--- config.mk ---
export PLATFORM = asap7
export DESIGN_NAME = led_pattern_scheduler
export DESIGN_NICKNAME = d
export VERILOG_FILES = /design/src/rtl/led_sched_pkg.sv /design/src/rtl/btn_debounce.sv /design/src/rtl/led_pattern_scheduler.sv
export SDC_FILE = /design/constraint.sdc
export NUM_CORES = 1
export LEC_CHECK = 0
export BUFFER_PORTS_ARGS = -buffer_cell BUFx2_ASAP7_75t_R
export CAP_MARGIN = 5
export CORE_MARGIN = 1
export CORE_UTILIZATION = 56
export CORNER = BC
export CTS_BUF_LIST = BUFx4_ASAP7_75t_R BUFx8_ASAP7_75t_R
export DETAILED_ROUTE_END_ITERATION = 10
export HOLD_SLACK_MARGIN = 12.0
export PLACE_DENSITY = 0.75
export SLEW_MARGIN = 20
export SYNTH_ARGS = -nofsm -noshare
export SYNTH_HDL_FRONTEND = slang
export SYNTH_SLANG_ARGS = --single-unit
--- constraint.sdc ---
# times in ps, capacitances in fF
create_clock -name clk -period 580 [get_ports clk]
set_input_delay 58 -clock clk [delete_from_list [all_inputs] [get_ports clk]]
set_output_delay 58 -clock clk [all_outputs]
set_load 2 [all_outputs]
--- src/rtl/led_sched_pkg.sv ---
// Shared types and constants for the LED pattern scheduler: display modes,
// bounce direction and the pattern each mode starts from.
package led_sched_pkg;

  localparam int LED_W   = 8;
  localparam int SPEED_W = 2;

  typedef enum logic [1:0] {
    RUN_L  = 2'd0,
    RUN_R  = 2'd1,
    BOUNCE = 2'd2,
    BLINK  = 2'd3
  } mode_e;

  typedef enum logic {
    DIR_LEFT  = 1'b0,
    DIR_RIGHT = 1'b1
  } dir_e;

  localparam logic [LED_W-1:0] PAT_INIT_RUN_L  = 8'h01;
  localparam logic [LED_W-1:0] PAT_INIT_RUN_R  = 8'h80;
  localparam logic [LED_W-1:0] PAT_INIT_BOUNCE = 8'h01;
  localparam logic [LED_W-1:0] PAT_INIT_BLINK  = 8'hFF;

  localparam logic [LED_W-1:0] PAT_LSB = 8'h01;
  localparam logic [LED_W-1:0] PAT_MSB = 8'h80;

  function automatic logic [LED_W-1:0] initPattern(input mode_e mode);
    logic [LED_W-1:0] pat;
    case (mode)
      RUN_L:   pat = PAT_INIT_RUN_L;
      RUN_R:   pat = PAT_INIT_RUN_R;
      BOUNCE:  pat = PAT_INIT_BOUNCE;
      BLINK:   pat = PAT_INIT_BLINK;
      default: pat = PAT_INIT_RUN_L;
    endcase
    return pat;
  endfunction

  function automatic mode_e nextMode(input mode_e mode);
    mode_e nxt;
    case (mode)
      RUN_L:   nxt = RUN_R;
      RUN_R:   nxt = BOUNCE;
      BOUNCE:  nxt = BLINK;
      BLINK:   nxt = RUN_L;
      default: nxt = RUN_L;
    endcase
    return nxt;
  endfunction

endpackage

--- src/rtl/btn_debounce.sv ---
// Push-button conditioner: two-flop synchronizer, stable-level debounce
// counter and a one-cycle pulse on each accepted press (release is silent).
module btn_debounce #(
  parameter int DEBOUNCE_CYC = 1_000_000
) (
  input  logic clk_i,
  input  logic rst_i,
  input  logic btn_i,
  output logic press_o
);

  localparam int CNT_W = (DEBOUNCE_CYC > 2) ? $clog2(DEBOUNCE_CYC) : 1;
  localparam logic [CNT_W-1:0] CNT_LAST = CNT_W'(DEBOUNCE_CYC - 1);

  logic             sync1_q;
  logic             sync2_q;
  logic             level_q;
  logic             level_d;
  logic             press_q;
  logic             press_d;
  logic [CNT_W-1:0] cnt_q;
  logic [CNT_W-1:0] cnt_d;

  // The counter only runs while the synchronized input disagrees with the
  // accepted level; the last disagreeing cycle flips the level.
  always_comb begin
    level_d = level_q;
    press_d = 1'b0;
    cnt_d   = '0;
    if (sync2_q != level_q) begin
      if (cnt_q == CNT_LAST) begin
        level_d = sync2_q;
        press_d = sync2_q;
      end else begin
        cnt_d = cnt_q + 1'b1;
      end
    end
  end

  always_ff @(posedge clk_i) begin
    if (rst_i) begin
      sync1_q <= 1'b0;
      sync2_q <= 1'b0;
      level_q <= 1'b0;
      press_q <= 1'b0;
      cnt_q   <= '0;
    end else begin
      sync1_q <= btn_i;
      sync2_q <= sync1_q;
      level_q <= level_d;
      press_q <= press_d;
      cnt_q   <= cnt_d;
    end
  end

  assign press_o = press_q;

endmodule

--- src/rtl/led_pattern_scheduler.sv ---
// Eight-LED pattern sequencer: mode and speed buttons select one of four
// animations stepped by a programmable tick divider; LEDs are driven active-low.
module led_pattern_scheduler
  import led_sched_pkg::*;
#(
  parameter int CLK_HZ       = 50_000_000,
  parameter int TICK_DIV     = 10_000_000,
  parameter int DEBOUNCE_CYC = 1_000_000
) (
  input  logic               clk,
  input  logic               rst,
  input  logic               iBtnMode,
  input  logic               iBtnSpeed,
  output logic [LED_W-1:0]   oLED,
  output logic [1:0]         oMode,
  output logic [SPEED_W-1:0] oSpeed,
  output logic               oTick
);

  if (TICK_DIV < 16 || (TICK_DIV % 8) != 0 || TICK_DIV > CLK_HZ) begin : gBadTickDiv
    $error("led_pattern_scheduler: TICK_DIV must be >= 16, a multiple of 8 and <= CLK_HZ");
  end
  if (DEBOUNCE_CYC < 2 || DEBOUNCE_CYC > CLK_HZ) begin : gBadDebounce
    $error("led_pattern_scheduler: DEBOUNCE_CYC must be >= 2 and <= CLK_HZ");
  end

  localparam int TICK_W = $clog2(TICK_DIV);

  logic modePress;
  logic speedPress;
  logic anyPress;
  logic tickHit;

  mode_e              mode_q;
  mode_e              mode_d;
  dir_e               dir_q;
  dir_e               dir_d;
  logic [SPEED_W-1:0] speed_q;
  logic [SPEED_W-1:0] speed_d;
  logic [TICK_W-1:0]  tickCnt_q;
  logic [TICK_W-1:0]  tickCnt_d;
  logic [TICK_W-1:0]  periodLast;
  logic [LED_W-1:0]   pat_q;
  logic [LED_W-1:0]   pat_d;

  btn_debounce #(
    .DEBOUNCE_CYC(DEBOUNCE_CYC)
  ) uModeBtn (
    .clk_i  (clk),
    .rst_i  (rst),
    .btn_i  (iBtnMode),
    .press_o(modePress)
  );

  btn_debounce #(
    .DEBOUNCE_CYC(DEBOUNCE_CYC)
  ) uSpeedBtn (
    .clk_i  (clk),
    .rst_i  (rst),
    .btn_i  (iBtnSpeed),
    .press_o(speedPress)
  );

  assign anyPress = modePress | speedPress;

  // Each speed step halves the period; any press restarts the count so the
  // next step is always a full period after the press.
  always_comb begin
    periodLast = TICK_W'((TICK_DIV >> speed_q) - 1);
    tickHit    = (tickCnt_q == periodLast);
    tickCnt_d  = tickCnt_q + 1'b1;
    if (anyPress || tickHit) begin
      tickCnt_d = '0;
    end
  end

  always_comb begin
    mode_d  = mode_q;
    speed_d = speed_q;
    if (modePress) begin
      mode_d = nextMode(mode_q);
    end
    if (speedPress) begin
      speed_d = speed_q + 1'b1;
    end
  end

  // A press in the same cycle as a tick suppresses that step.
  always_comb begin
    pat_d = pat_q;
    dir_d = dir_q;
    if (modePress) begin
      pat_d = initPattern(mode_d);
      dir_d = DIR_LEFT;
    end else if (tickHit && !speedPress) begin
      case (mode_q)
        RUN_L: pat_d = {pat_q[LED_W-2:0], pat_q[LED_W-1]};
        RUN_R: pat_d = {pat_q[0], pat_q[LED_W-1:1]};
        BOUNCE: begin
          if (dir_q == DIR_LEFT) begin
            if (pat_q == PAT_MSB) begin
              pat_d = PAT_MSB >> 1;
              dir_d = DIR_RIGHT;
            end else begin
              pat_d = pat_q << 1;
            end
          end else begin
            if (pat_q == PAT_LSB) begin
              pat_d = PAT_LSB << 1;
              dir_d = DIR_LEFT;
            end else begin
              pat_d = pat_q >> 1;
            end
          end
        end
        BLINK:   pat_d = ~pat_q;
        default: pat_d = pat_q;
      endcase
    end
  end

  always_ff @(posedge clk) begin
    if (rst) begin
      mode_q    <= RUN_L;
      dir_q     <= DIR_LEFT;
      speed_q   <= '0;
      tickCnt_q <= '0;
      pat_q     <= PAT_INIT_RUN_L;
    end else begin
      mode_q    <= mode_d;
      dir_q     <= dir_d;
      speed_q   <= speed_d;
      tickCnt_q <= tickCnt_d;
      pat_q     <= pat_d;
    end
  end

  assign oLED   = ~pat_q;
  assign oMode  = mode_q;
  assign oSpeed = speed_q;
  assign oTick  = tickHit;

endmodule
==> flow_summary.ini, run 1 <==
[clock_tree]
ctsHoldBuffers = 0
root_buffer = BUFx4
clkTransAtPathRegs_ps = 21
clk_latency_ps = 48
cts_tree = built
post-cts-setup-buffers = 0
cts.repair.resized = 0
cts.sinks = 85
cts_buffers = 9
clk_path_buf_depth = 2
htreeDepth = 3

[logic_synthesis]
synthAdderAreaFrac = 0
ys_seq_area_frac = 0.378
ys_ff_latch = 85
synthesis.nets = 532
yosysWarnings = 1
syn_area_um2 = 65.6
synth_comb_area_leader = simple AND/OR/NAND/NOR gates
synth.avg_cell_area_um2 = 0.124
netlist_instances = 528
synth_compound_area_frac = 0.136
synth-xor-area-share = 0.0320
synthSimpleGateAreaFrac = 0.394
ys_types = 34

[hold_path]
hold_start = iBtnMode
min_path_type = in -> reg
holdPathEnd = uModeBtn.sync1_q
min_path_cells = 2

[sta]
timing.final.crit_share = 0.618
finalSetupViolCount = 0
rsz0062_at_grt = no
fin_tns_setup_ps = 0
worstMarginPinSlew_ps = 126
post-route-min-period_ps = 358
hold_viol = 0
fmax_mhz = 2790
hold_ws_ps = 19.8
slew-limit-headroom = 0.605
skew_ps = 3.68
maxSlewViolCount = 0

[routing]
drcViolationCount = 0
drt_iter0_drc = 131
antenna_left = 0
drt-total-wl_um = 1040
drtPass1Iterations = 4
vias_per_cell = 7.38
wl_per_cell_um = 1.71
vias = 4481

[power]
p_leak_uw = 0.0434
switching_share = 0.242
p_int_uw = 267
combPwrFrac = 0.019
p_sw_uw = 85.1
power.share.sequential = 0.631
p_clk_frac = 0.350
vdd.ir_drop.worst_mv = 1.94
powerDensity_mw_per_mm2 = 5160

[critical_path]
cp.required_ps = 522
crit_arrival_ps = 300
crit_slowest_cell = DFFHQNx1
critPathCaptureType = output port
crit_chain = XOR2x2, AND4x1, OR2x2, AO21x1, AND5x1, BUFx2
regToRegStartpoint = oSpeed[0]
worst-path-buf-inv = 1
path_max_fanout = 20
reg2regPathDepth = 7
cpPeakStageDelay_ps = 91
rrSetupSlack_ps = 248
crit_type = reg -> out
timing.rr.end = tickCnt_q[16]
cp_top_family = flip-flops
start_kind = flop

[cells_and_area]
n_fill_cell = 596
diodes = 0
final_cells = 607
drive_gt1_frac = 0.223
final_nets = 529
syn_to_final_growth_pct = 3.96

[placement]
placedCellCount = 592
portBuffers = 16
hpwl_um = 730
gp_congestion = 0.561

[floorplanning]
die-area_um2 = 164
start_util = 0.579
io_pins = 17
fp.coreArea_um2 = 113
rows = 39
die_y_um = 12.8
die_w_um = 12.8

[global_routing]
overflow = 0
grt_pass1_wl_um = 1750
grt_max_degree = 25
grtUsageTotal = 0.0792
grt_pass1_vias = 4032

[run]
max_cap_viol_count = 0

[run_status]
status = finished, final reports clean
layout by cell type, fill, tap and decap left out, types with 3 or more instances in the layout:
cell type,count
AND2x2,20
AND3x1,64
AND4x1,12
AND5x1,4
AO21x1,27
AO221x1,3
AO32x1,7
BUFx2,16
BUFx4,9
DFFHQNx1,85
INVx1,37
INVx2,3
NAND2x1,76
NOR2x1,14
NOR3x1,3
OA211x2,17
OA21x2,4
OAI21x1,12
OR2x2,29
OR3x1,41
OR4x1,6
OR5x1,9
XNOR2x2,3
XOR2x2,9
power by group through the flow:
stage          combinational (uW)  sequential, uW  clock (uW)
3_5_place_dp                 6.72             231           0
6_report                     6.64             222         123
2_1_floorplan                6.63             231           0
4_1_cts                      6.74             222         125
5_1_grt                      7.05             222         132
3_3_place_gp                 6.65             231           0
worst max path at each step:
stage,from,end,cells past startpoint
after floorplan,uModeBtn.cnt_q[0],uModeBtn.cnt_q[18],7
after CTS,oSpeed[1],oTick,6
after global routing,oSpeed[1],oTick,6
after global placement,oSpeed[0],tickCnt_q[16],7
final,oSpeed[0],oTick,6
after detailed placement,oSpeed[0],tickCnt_q[16],7
per-layer routing:
layer	part of all wire	wire length (um)	GRT usage
M2	0.41	430	0.188
M3	0.50	514	0.153
M4	0.068	70	0.0221
M5	0.021	22	0.0243
M6	0	0	0
M7	0	0	0
cell families after synthesis:
family,Yosys count
buffers and inverters,68
and+or+nand+nor,283
AOI/OAI and AO/OA,79
DFF,85
xor gates and xnor gates,13
through the flow:
| step | area [um2] | utilization | total power (uW) | worst slack [ps] |
|---|---|---|---|---|
| 2_1_floorplan | 65.6 | - | 238 | 316 |
| 3_3_place_gp | 66.7 | 0.590 | 238 | 249 |
| 3_5_place_dp | 66.7 | 0.590 | 238 | 247 |
| 4_1_cts | 68.1 | 0.602 | 354 | 221 |
| 5_1_grt | 68.1 | 0.602 | 361 | 209 |
| 6_report | 68.1 | 0.602 | 352 | 222 |
synth_stat cells, drive strengths merged:
cell	instances	area [um2]
OAI21	12	1.40
NOR3	3	0.481
AO21	27	2.36
OR5	9	1.05
AO32	7	0.816
AOI221	2	0.408
AO221	3	0.437
NAND2	76	6.65
OA31	1	0.219
INV	38	1.68
AOI22	2	0.292
AND3	66	5.80
OR3	41	3.59
AO22	1	0.131
OA21	4	0.408
AOI21	1	0.117
OR4	6	0.612
NAND3	2	0.321
XNOR2	4	0.656
NOR2	14	1.22
OA211	17	1.98
AND4	13	1.34
BUF	30	2.25
AND2	20	1.75
AOI211	2	0.350
AND5	4	0.467
XOR2	9	1.44
DFFHQN	85	24.8
OR2	29	2.54
state kept, by name (all words and copies together) (netlist names):
| name | cells |
|---|---|
| dir_q | 1 |
| uSpeedBtn.cnt_q | 20 |
| uSpeedBtn.press_o | 1 |
| uSpeedBtn.sync2_q | 1 |
| uModeBtn.sync1_q | 1 |
| uModeBtn.press_o | 1 |
| tickCnt_q | 24 |
| uModeBtn.level_q | 1 |
| uModeBtn.sync2_q | 1 |
| uSpeedBtn.sync1_q | 1 |
| oSpeed | 2 |
| pat_q | 8 |
| uSpeedBtn.level_q | 1 |
| uModeBtn.cnt_q | 20 |
| oMode | 2 |
layout make-up:
cell class / count / area (um2) / area share
Clock inverter: 6 / 0.481 / 0.00706
Inverter: 38 / 1.68 / 0.0246
Timing Repair Buffer: 16 / 1.17 / 0.0171
Multi-Input combinational cell: 375 / 36.8 / 0.541
Clock buffer: 9 / 0.919 / 0.0135
Tap cell: 78 / 2.27 / 0.0334
Sequential cell: 85 / 24.8 / 0.364
Power figures use the tool's default switching activity.
==> run 2, diff against run 1 <==
--- a/config.mk
+++ b/config.mk
@@ -13,7 +13,7 @@
 export CTS_BUF_LIST = BUFx4_ASAP7_75t_R BUFx8_ASAP7_75t_R
 export DETAILED_ROUTE_END_ITERATION = 10
 export HOLD_SLACK_MARGIN = 12.0
-export PLACE_DENSITY = 0.75
+export PLACE_DENSITY = 0.78
 export SLEW_MARGIN = 20
 export SYNTH_ARGS = -nofsm -noshare
 export SYNTH_HDL_FRONTEND = slang
==> constraint.sdc (replaced) <==
# times in ps, capacitances in fF
create_clock -name clk -period 300 [get_ports clk]
set_input_delay 30 -clock clk [delete_from_list [all_inputs] [get_ports clk]]
set_output_delay 30 -clock clk [all_outputs]
set_load 2 [all_outputs]
==> run 2 against run 1 <==
Net effect:
- sequential power grew 94%
- count of clock-buffer cells in the layout grew 2
- clock power grew 110%
- setup slack lost 210 ps
- sequential share of layout area shrank 0.97 points
- hold slack lost 5.3 ps
- wire length grew 0.87%
- clock skew grew 0.78 ps
- global-route usage grew 0.070 points
- critical path depth grew 1
- cell count grew 3.5%
- highest routed layer unchanged
==> flow_summary.ini, run 2 (same netlist as run 1, synthesis figures left out) <==
[run_status]
status = finished, final reports clean

[sta]
timing.final.crit_share = 0.973
finalSetupViolCount = 0
worstMarginPinSlew_ps = 118
rsz0062_at_grt = no
fmax_mhz = 3430
hold_viol = 0
post-route-min-period_ps = 292
maxSlewViolCount = 0
slew-limit-headroom = 0.630
skew_ps = 4.45
fin_tns_setup_ps = 0

[power]
combPwrFrac = 0.022
p_int_uw = 539
switching_share = 0.235
p_leak_uw = 0.0458
p_clk_frac = 0.368
power.share.sequential = 0.609
powerDensity_mw_per_mm2 = 10100
p_sw_uw = 166
vdd.ir_drop.worst_mv = 5.49

[critical_path]
crit_slowest_cell = DFFHQNx1
cp.required_ps = 270
crit_arrival_ps = 262
critPathCaptureType = output port
crit_type = reg -> out
crit_chain = BUFx3, INVx2, AND2x2, AO32x1, OA211x2, AND5x1, BUFx2
start_kind = flop
worst-path-buf-inv = 3
cpPeakStageDelay_ps = 45
cp_top_family = buffers and inverters
path_max_fanout = 10

[clock_tree]
cts_tree = built
root_buffer = BUFx4
clk_path_buf_depth = 2
cts_buffers = 9
clk_latency_ps = 50
cts.sinks = 85
htreeDepth = 3
clkTransAtPathRegs_ps = 22

[hold_path]
min_path_type = in -> reg

[routing]
vias_per_cell = 7.24
vias = 4547
drcViolationCount = 0
drt_iter0_drc = 150
antenna_left = 0
drt-total-wl_um = 1050
drtPass1Iterations = 4
wl_per_cell_um = 1.67

[floorplanning]
start_util = 0.579
die_w_um = 12.8
die_y_um = 12.8
rows = 39
fp.coreArea_um2 = 113
die-area_um2 = 164
io_pins = 17

[cells_and_area]
largestRegisters = tickCnt_q: 24 flops, uModeBtn.cnt_q: 20 flops, uSpeedBtn.cnt_q: 20 flops
syn_to_final_growth_pct = 6.87
final_common_cell = DFFHQNx1
drive_gt1_frac = 0.256
multi_input_area_um2 = 36.8
diodes = 0
top_register = tickCnt_q
n_fill_cell = 585
final_cells = 628
final_cell_mix = DFFHQNx1, NAND2x1, AND3x1, OR3x1, INVx1
regArea_um2 = 24.8
largest_register_ff_count = 24
final_nets = 549

[global_routing]
grt_max_degree = 20
grt_pass1_vias = 4105
grtUsageTotal = 0.0799
grt_use_m3 = 0.157
use_m2 = 0.187
busiest_layer = M2
grt_pass1_wl_um = 1760
overflow = 0
use_m4 = 0.0228

[placement]
hpwl_um = 755
gp_congestion = 0.549
portBuffers = 16
placedCellCount = 603

[run]
max_cap_viol_count = 0
==> run 2: power by group through the flow <==
stage	clock network (uW)	registers (uW)	logic (uW)
after floorplan	0	446	12.8
after global placement	0	447	13.9
after detailed placement	0	447	14.1
after CTS	261	430	15.8
after global routing	274	429	16.6
final	260	430	15.7
==> run 2: worst paths after layout <==
kind,to,depth (start not counted),start,slack [ps]
max,oTick,7,oSpeed[0],8
min reg2reg,uSpeedBtn.sync2_q,1,uSpeedBtn.sync1_q,29
max reg2reg,tickCnt_q[1],9,oSpeed[1],15
min,pat_q[7],4,rst,14
==> run 2: per-stage QoR <==
step / total power, uW / hold WS, ps / cell area [um2] / util / worst slack (ps)
floorplan: 459 / 32.2 / 65.6 / - / 35.8
global placement: 460 / 33.1 / 67.7 / 0.598 / 27.2
detailed placement: 461 / 33.1 / 67.7 / 0.598 / 24.4
CTS: 707 / 14.2 / 69.8 / 0.617 / 5.76
global route: 720 / 13.1 / 70.1 / 0.619 / 1.11
finish: 705 / 14.4 / 70.1 / 0.619 / 8.11
==> run 2: layout make-up <==
cell class | count | area share
timing repair buffer | 36 | 0.0404
tap | 78 | 0.0325
sequential | 85 | 0.354
clock inverter | 5 | 0.00604
inverter | 38 | 0.0241
multi-input combinational | 375 | 0.526
clock buffer | 11 | 0.0171
==> run 2: repair_timing <==
item	4_1_cts	5_1_grt
endpoints found under the hold margin	6	0
hold buffers	6	0
setup buffers	0	3
setup endpoints to repair	0	1
resized for setup	0	2
==> run 2: tightest hold or removal path, stage by stage <==
cell and delay (ps):
BUFx2 10, BUFx2 16, NOR2x1 9, OA21x2 12
==> run 2: metal layers <==
| metal | vias up | wire length (um) |
|---|---|---|
| M7 | - | 0 |
| M3 | 214 | 523 |
| M5 | 0 | 20 |
| M6 | 0 | 0 |
| M4 | 25 | 79 |
| M2 | 2442 | 422 |
| M1 | 1866 | - |
